### src/rtl/alu_issue_ctrl.sv
// Issue controller for the 16-bit combinational ALU: decodes one instruction at a time,
// reads operands from the 16x16 register file, holds them for the ALU, then writes back.
module alu_issue_ctrl #(
    parameter int unsigned ALU_LAT = 1,
    parameter int unsigned NREGS   = 16
) (
    input  logic        clk,
    input  logic        rst_n,
    input  logic        inst_valid,
    output logic        inst_ready,
    input  logic [15:0] inst,
    output logic [7:0]  alu_opcode,
    output logic [15:0] alu_r1,
    output logic [15:0] alu_r2,
    output logic        alu_cin,
    input  logic [15:0] alu_out,
    input  logic [4:0]  alu_flags,
    output logic        done,
    output logic        illegal,
    output logic [4:0]  psr,
    input  logic [3:0]  dbg_addr,
    output logic [15:0] dbg_data
);

    typedef enum logic [1:0] {S_IDLE, S_READ, S_EXEC, S_WB} state_t;

    state_t      r_state;
    logic [15:0] r_inst;
    logic [15:0] r_res;
    logic [4:0]  r_flags;
    logic [4:0]  r_psr;
    logic [15:0] r_regs [NREGS];
    logic [7:0]  r_opcode;
    logic [15:0] r_r1;
    logic [15:0] r_r2;
    logic        r_cin;
    logic        r_ready;
    logic        r_done;
    logic        r_illegal;
    logic [1:0]  r_cnt;

    logic        w_imm;
    logic [3:0]  w_code;
    logic [3:0]  w_rdest;
    logic [3:0]  w_rsrc;
    logic [15:0] w_r1;
    logic [15:0] w_r2;
    logic        w_legal;
    logic        w_wr;
    logic        w_psr_upd;

    // Decode works off the latched word, which stays put until the next handshake.
    always_comb begin
        w_imm     = (r_inst[15:12] != 4'h0);
        w_code    = w_imm ? r_inst[15:12] : r_inst[7:4];
        w_rdest   = r_inst[11:8];
        w_rsrc    = r_inst[3:0];
        w_r1      = w_imm ? {{8{r_inst[7]}}, r_inst[7:0]} : r_regs[w_rsrc];
        w_r2      = r_regs[w_rdest];
        w_legal   = 1'b0;
        w_psr_upd = 1'b0;
        case (w_code)
            4'h1, 4'h2, 4'h3, 4'h5, 4'h6, 4'h7, 4'h8,
            4'h9, 4'hA, 4'hB, 4'hD, 4'hF: w_legal = 1'b1;
            default:                      w_legal = 1'b0;
        endcase
        case (w_code)
            4'h5, 4'h6, 4'h7, 4'h9, 4'hA, 4'hB: w_psr_upd = 1'b1;
            default:                            w_psr_upd = 1'b0;
        endcase
        w_wr = w_legal && (w_code != 4'hB);
    end

    always_ff @(posedge clk or negedge rst_n) begin
        if (!rst_n) begin
            r_state   <= S_IDLE;
            r_inst    <= '0;
            r_res     <= '0;
            r_flags   <= '0;
            r_psr     <= '0;
            r_opcode  <= '0;
            r_r1      <= '0;
            r_r2      <= '0;
            r_cin     <= 1'b0;
            r_ready   <= 1'b1;
            r_done    <= 1'b0;
            r_illegal <= 1'b0;
            r_cnt     <= '0;
            for (int i = 0; i < int'(NREGS); i++) begin
                r_regs[i] <= '0;
            end
        end else begin
            case (r_state)
                S_IDLE: begin
                    if (inst_valid) begin
                        r_inst  <= inst;
                        r_ready <= 1'b0;
                        r_state <= S_READ;
                    end
                end
                S_READ: begin
                    // Undefined codes present opcode 0 so the ALU sees a harmless op.
                    r_opcode <= w_legal ? {4'h0, w_code} : 8'h00;
                    r_r1     <= w_r1;
                    r_r2     <= w_r2;
                    r_cin    <= r_psr[0];
                    r_cnt    <= 2'(ALU_LAT - 1);
                    r_state  <= S_EXEC;
                end
                S_EXEC: begin
                    if (r_cnt == 2'd0) begin
                        r_res     <= alu_out;
                        r_flags   <= alu_flags;
                        r_done    <= 1'b1;
                        r_illegal <= !w_legal;
                        r_state   <= S_WB;
                    end else begin
                        r_cnt <= r_cnt - 2'd1;
                    end
                end
                S_WB: begin
                    if (w_wr) begin
                        r_regs[w_rdest] <= r_res;
                    end
                    if (w_psr_upd) begin
                        r_psr <= r_flags;
                    end
                    r_done    <= 1'b0;
                    r_illegal <= 1'b0;
                    r_ready   <= 1'b1;
                    r_state   <= S_IDLE;
                end
                default: r_state <= S_IDLE;
            endcase
        end
    end

    assign inst_ready = r_ready;
    assign alu_opcode = r_opcode;
    assign alu_r1     = r_r1;
    assign alu_r2     = r_r2;
    assign alu_cin    = r_cin;
    assign done       = r_done;
    assign illegal    = r_illegal;
    assign psr        = r_psr;
    assign dbg_data   = r_regs[dbg_addr];

endmodule
### config.mk
export PLATFORM = ihp-sg13g2
export DESIGN_NAME = alu_issue_ctrl
export DESIGN_NICKNAME = d
export VERILOG_FILES = /design/src/rtl/alu_issue_ctrl.sv
export SDC_FILE = /design/constraint.sdc
export NUM_CORES = 1
export LEC_CHECK = 0
export ABC_AREA = 1
export BUFFER_PORTS_ARGS = -buffer_cell sg13g2_buf_1
export CORE_MARGIN = 20
export CORE_UTILIZATION = 38
export DETAILED_ROUTE_END_ITERATION = 8
export PLACE_DENSITY = 0.51
export SYNTH_ARGS = -nofsm -noshare
export SYNTH_HDL_FRONTEND = slang
export SYNTH_SLANG_ARGS = --single-unit
### constraint.sdc
create_clock -name clk -period 2.8 [get_ports clk]
set_input_delay 0.28 -clock clk [delete_from_list [all_inputs] [get_ports clk]]
set_output_delay 0.28 -clock clk [all_outputs]
set_load 0.01 [all_outputs]
==> impl_metrics.env, run 1 <==
export IMPL_status="complete, no violations"
export IMPL_cts_tree="done"
export IMPL_synth_largest_area_cell="dfrbpq_1"
export IMPL_stdcell_count=3162
export IMPL_critPathLaunchType="register"
export IMPL_drv_fanout=0
export IMPL_maxSlewViolCount=0
export IMPL_rows=84
export IMPL_ir_drop_mv=16.58
export IMPL_synth_seq_area_share_pct=42.18
export IMPL_p_per_area_nw_per_um2=520.1
export IMPL_fin_ws_ns=0.5039
export IMPL_grt_max_degree=9
export IMPL_grt_overflow_total=0
export IMPL_synth_seq_cells=342
export IMPL_crit_top_cell="nand2_1"
export IMPL_fin_tns_setup_ns=0
export IMPL_grt_antenna_before_repair=0
export IMPL_required_ns=2.96
export IMPL_slowest_delay_ns=0.74
export IMPL_antennaDiodeCount=0
export IMPL_postSynthAreaPerCell_sq_um=14.03
export IMPL_crit_fanout=8
export IMPL_leakage_nw=3916
export IMPL_grt_pass1_vias=21440
export IMPL_path_cells="nor2_2, nand2_2, buf_1, nor2_1, buf_1, nand2_1, nand3_1, nand3_1, nand2_1, nand2_1, a21oi_1"
export IMPL_period_minus_slack_ns=2.296
export IMPL_ys_types=26
export IMPL_dp_hpwl_mm=94.45
export IMPL_path_class="register to register"
export IMPL_dieArea_sq_um=132000
export IMPL_numCtsBuffers=52
export IMPL_via_count=21950
export IMPL_r2r_setup_slack_ns=0.50
export IMPL_synth_cells=2832
export IMPL_placedCellCount=3104
export IMPL_path_depth=11
export IMPL_start_util_pct=38.73
export IMPL_slowest_stage="nor2_1"
export IMPL_cts_resized=0
export IMPL_core_sq_um=102600
export IMPL_areaGrowthSynthToFinish_pct=7.289
export IMPL_drt_total_wl_mm=121.9
export IMPL_mostFrequentLayoutCells="nand2_1, buf_1, nand3_1, dfrbpq_1, a21oi_1"
export IMPL_timing_critical_path_buf_inv=2
export IMPL_die_h_microns=363.3
export IMPL_avgRoutedWirePerCell_microns=38.54
export IMPL_tightest_slew_ns=0.9249
export IMPL_fin_crit_sh_pct=82.00
export IMPL_worst_r2r_cell_count=11
export IMPL_clock_sinks=342
export IMPL_insertion_delay_ns=0.30
export IMPL_ys_warn_count=1
export IMPL_synthTopCellsByArea="dfrbpq_1, nand3_1, nand2_1"
export IMPL_tapCellCount=0
export IMPL_end_kind="register"
export IMPL_gp_congestion=0.5267
export IMPL_final_nets=3202
export IMPL_drc_errors=0
export IMPL_grt_total_usage_pct=11.82
export IMPL_via_per_inst=6.941
export IMPL_syn_cell_area_sq_um=39730
export IMPL_first_pass_iters=5
export IMPL_finalInstanceArea_sq_um=42630
export IMPL_grt_pass1_wl_mm=175.9
export IMPL_final_common_cell="nand2_1"
export IMPL_rsz0062_at_grt="false"
export IMPL_relSlewSlack_pct=63.11
export IMPL_die_w_microns=363.3
export IMPL_cts_max_path_buffers=3
export IMPL_fillers=6563
export IMPL_maxCapViolations=0
export IMPL_post_cts_setup_buffers=0
export IMPL_portBuffers=104
export IMPL_hold_viol_final=0
export IMPL_cts_root_buf="buf_16"
export IMPL_cts_hold_buf=0
export IMPL_finalClockSkew_ns=0.01179
export IMPL_arrival_ns=2.46
export IMPL_io_pins=109
export IMPL_fmax_mhz=435.5
export IMPL_place_area_sq_um=40030
export IMPL_yosysTopAreaCellShare_pct=42.18
export IMPL_dp_slack_ns=0.5628
export IMPL_ant_nets=0
export IMPL_crit_family="simple AND/OR/NAND/NOR gates"
export IMPL_min_path_type="input port to register"
export IMPL_setup_violations=0
export IMPL_hold_depth=3
export IMPL_clkSlewWorstSetupHoldPaths_ns=0.03
export IMPL_cts_max_level=3
export IMPL_first_iter_violations=1517
export IMPL_layout_drive_gt1_share_pct=7.843
==> flip-flops by register name, indices dropped and copies added (netlist names), 4 cells and up <==
name,cells
alu_opcode,4
r_inst,16
r_regs,256
r_flags,5
alu_r1,16
alu_r2,16
r_res,16
psr,5
==> synthesized netlist by cell type <==
| library cell | number |
|---|---|
| a21oi_1 | 282 |
| a221oi_1 | 1 |
| a22oi_1 | 162 |
| and2_1 | 15 |
| buf_1 | 128 |
| buf_16 | 32 |
| buf_2 | 95 |
| buf_4 | 27 |
| buf_8 | 11 |
| dfrbpq_1 | 342 |
| inv_1 | 184 |
| mux2_1 | 26 |
| nand2_1 | 569 |
| nand2_2 | 146 |
| nand2b_1 | 44 |
| nand3_1 | 458 |
| nand3b_1 | 18 |
| nand4_1 | 17 |
| nor2_1 | 49 |
| nor2_2 | 5 |
| nor2b_1 | 5 |
| nor2b_2 | 6 |
| nor3_1 | 14 |
| nor4_1 | 8 |
| o21ai_1 | 187 |
| tielo | 1 |
==> final timing paths <==
path | end | start
max | alu_r1[1] | r_inst[14]
min | r_flags[1] | alu_flags[1]
max reg2reg | alu_r1[1] | r_inst[14]
min reg2reg | psr[4] | psr[4]
max in group asynchronous | r_regs[114] | rst_n
min in group asynchronous | r_regs[200] | rst_n
==> logic make-up (layout without fill, tap and decap cells) <==
kind of cell / after synthesis / count (layout) / share of synthesized area [%]
AO/OA/AOI/OAI: 632 / 632 / 15.17
buffers and inverters: 477 / 804 / 12.32
flip-flops: 342 / 342 / 42.18
multiplexers: 26 / 26 / 1.188
other: 1 / 4 / 0.01827
AND/OR/NAND/NOR: 1354 / 1354 / 29.12
==> worst register-to-register path, stage delays in order (launching register included) <==
cell,delay [ns]
dfrbpq_1,0.21
nor2_2,0.13
nand2_2,0.12
buf_1,0.21
nor2_1,0.75
buf_1,0.32
nand2_1,0.09
nand3_1,0.06
nand3_1,0.09
nand2_1,0.07
nand2_1,0.06
a21oi_1,0.07
==> routing by layer <==
layer   vias up  global-route usage, %  wire (microns)
Metal1    10470                      -               -
Metal2    10380                  26.42           54770
Metal3     1071                  20.47           58570
Metal4       34                 0.8794            8085
Metal5        -                0.09277             446
==> metrics by stage <==
| stage | total power, W | utilization [%] | hold WS [ns] |
|---|---|---|---|
| global placement | 0.01743 | 39.03 | 0.2776 |
| detailed placement | 0.01753 | 39.03 | 0.2815 |
| CTS | 0.02207 | 41.56 | 0.09992 |
| global route | 0.02328 | 41.56 | 0.09501 |
| finish | 0.02217 | 41.56 | 0.1665 |
| floorplan | 0.01496 | - | 0.2696 |
==> layout make-up <==
type / count / area (sq um) / area share [%]
Timing Repair Buffer: 562 / 4175 / 9.794
Tie cell: 4 / 29.03 / 0.06811
Multi-Input combinational cell: 2012 / 18070 / 42.40
Inverter: 184 / 1002 / 2.350
Clock inverter: 1 / 7.258 / 0.01703
Clock buffer: 57 / 2586 / 6.066
Sequential cell: 342 / 16750 / 39.31
==> report_power, final <==
group	internal [W]	total [W]	switching (W)
Combinational	0.00232	0.00721	0.00490
Sequential	0.00914	0.0104	0.00126
Clock	0.00296	0.00455	0.00159
No activity file was read; power rests on OpenSTA's default activity.
==> inputs of run 2 (changes only) <==
- clock period: 2.8 -> 2.4 ns (I/O delays scaled with it)
==> impl_metrics.env, run 2 (same netlist as run 1, synthesis figures left out) <==
export IMPL_status="complete, no violations"
export IMPL_insertion_delay_ns=0.29
export IMPL_io_pins=109
export IMPL_die_w_microns=363.3
export IMPL_post_cts_setup_buffers=0
export IMPL_end_kind="primary output"
export IMPL_maxSlewViolCount=0
export IMPL_metal2Wirelength_mm=55.94
export IMPL_via_per_inst=6.978
export IMPL_first_iter_violations=1554
export IMPL_portBuffers=104
export IMPL_fin_tns_setup_ns=0
export IMPL_stdcell_count=3190
export IMPL_numCtsBuffers=52
export IMPL_cts_max_level=3
export IMPL_place_area_sq_um=40420
export IMPL_regArea_sq_um=16750
export IMPL_cts_tree="done"
export IMPL_placedCellCount=3132
export IMPL_grt_antenna_before_repair=0
export IMPL_finalInstanceArea_sq_um=43020
export IMPL_clkSlewWorstSetupHoldPaths_ns=0.02
export IMPL_tapCellCount=0
export IMPL_final_common_cell="nand2_1"
export IMPL_maxCapViolations=0
export IMPL_arrival_ns=1.79
export IMPL_die_h_microns=363.3
export IMPL_grt_pass1_wl_mm=177.9
export IMPL_rows=84
export IMPL_setup_violations=0
export IMPL_grt_total_usage_pct=11.97
export IMPL_dieArea_sq_um=132000
export IMPL_first_pass_iters=5
export IMPL_final_nets=3230
export IMPL_avgRoutedWirePerCell_microns=38.79
export IMPL_grt_max_degree=9
export IMPL_wl_metal3_mm=59.80
export IMPL_critPathLaunchType="input port"
export IMPL_core_sq_um=102600
export IMPL_wl_metal4_mm=7.551
export IMPL_cts_root_buf="buf_16"
export IMPL_cts_resized=0
export IMPL_tightest_slew_ns=0.6789
export IMPL_leakage_nw=3909
export IMPL_drc_errors=0
export IMPL_clock_sinks=342
export IMPL_min_path_type="input port to register"
export IMPL_ir_drop_mv=11.84
export IMPL_antennaDiodeCount=0
export IMPL_cts_max_path_buffers=3
export IMPL_period_minus_slack_ns=2.029
export IMPL_via_count=22260
export IMPL_finalClockSkew_ns=0.008202
export IMPL_layout_drive_gt1_share_pct=9.028
export IMPL_areaGrowthSynthToFinish_pct=8.271
export IMPL_fillers=6504
export IMPL_path_class="input port to primary output"
export IMPL_rsz0062_at_grt="false"
export IMPL_p_per_area_nw_per_um2=606.0
export IMPL_grt_pass1_vias=21810
export IMPL_crit_fanout=8
export IMPL_grt_overflow_total=0
export IMPL_required_ns=2.16
export IMPL_multi_input_area_sq_um=18070
export IMPL_largest_reg_flops=256
export IMPL_drv_fanout=0
export IMPL_gp_congestion=0.5187
export IMPL_ant_nets=0
export IMPL_fmax_mhz=492.9
export IMPL_mostFrequentLayoutCells="nand2_1, buf_1, nand3_1, dfrbpq_1, a21oi_1"
export IMPL_drt_total_wl_mm=123.8
export IMPL_dp_hpwl_mm=95.11
export IMPL_fin_crit_sh_pct=84.53
export IMPL_start_util_pct=38.73
export IMPL_relSlewSlack_pct=72.92
export IMPL_hold_viol_final=0
export IMPL_cts_hold_buf=0
export IMPL_regMostFlops="r_regs"
## run 2: cell types whose count changed in the layout (fill, tap and decap cells not counted)
cell,previous run,this run
buf_1,529,517
buf_2,28,62
buf_4,4,1
buf_8,1,10
## run 2: per-layer routing
metal,global-route usage (%),share of wire (%)
Metal4,1.017,6.1
Metal2,26.51,45
Metal3,20.81,48
Metal5,0.1211,0.38
## run 2: final cells by class
cell class,instances,area share (%)
clock inverters,1,0.01687
clock buffers,57,6.011
inverters,184,2.328
multi-input cells,2012,42.02
flip-flops and latches,342,38.95
tie cells,4,0.06749
repair buffers,590,10.61
## run 2: path summary, 6_finish.rpt
kind / from / endpoint / slack, ns / cells past startpoint
worst min register to register: done / done / 0.29 / 2
worst max register to register: r_inst[14] / r_regs[45] / 0.37 / 13
worst max-delay path: dbg_addr[2] / dbg_data[13] / 0.37 / 10
min in group asynchronous: rst_n / r_regs[212] / 0.56 / 2
max in group asynchronous: rst_n / alu_r2[15] / 1.29 / 4
worst min-delay path: inst[5] / r_inst[5] / 0.13 / 3
## run 2: critical path: stages
cell and delay (ns):
buf_1 0.14, inv_1 0.30, buf_1 0.27, buf_1 0.21
a21oi_1 0.11, o21ai_1 0.07, nand3b_1 0.11, nand3_1 0.08
nand2_1 0.13, buf_1 0.14
## run 2: stage by stage
step	util (%)	worst slack [ns]	hold WS (ns)	total power, W
floorplan	-	1.100	0.2696	0.01745
global placement	39.41	0.4433	0.2770	0.02050
detailed placement	39.41	0.4251	0.2816	0.02060
CTS	41.94	0.4164	0.05776	0.02592
global route	41.94	0.2411	0.06119	0.02733
finish	41.94	0.3713	0.1324	0.02607
## run 2: where the power goes
part / switching (W) / internal, W
sequential: 0.00145 / 0.0107
clock: 0.00187 / 0.00345
combinational: 0.00582 / 0.00281
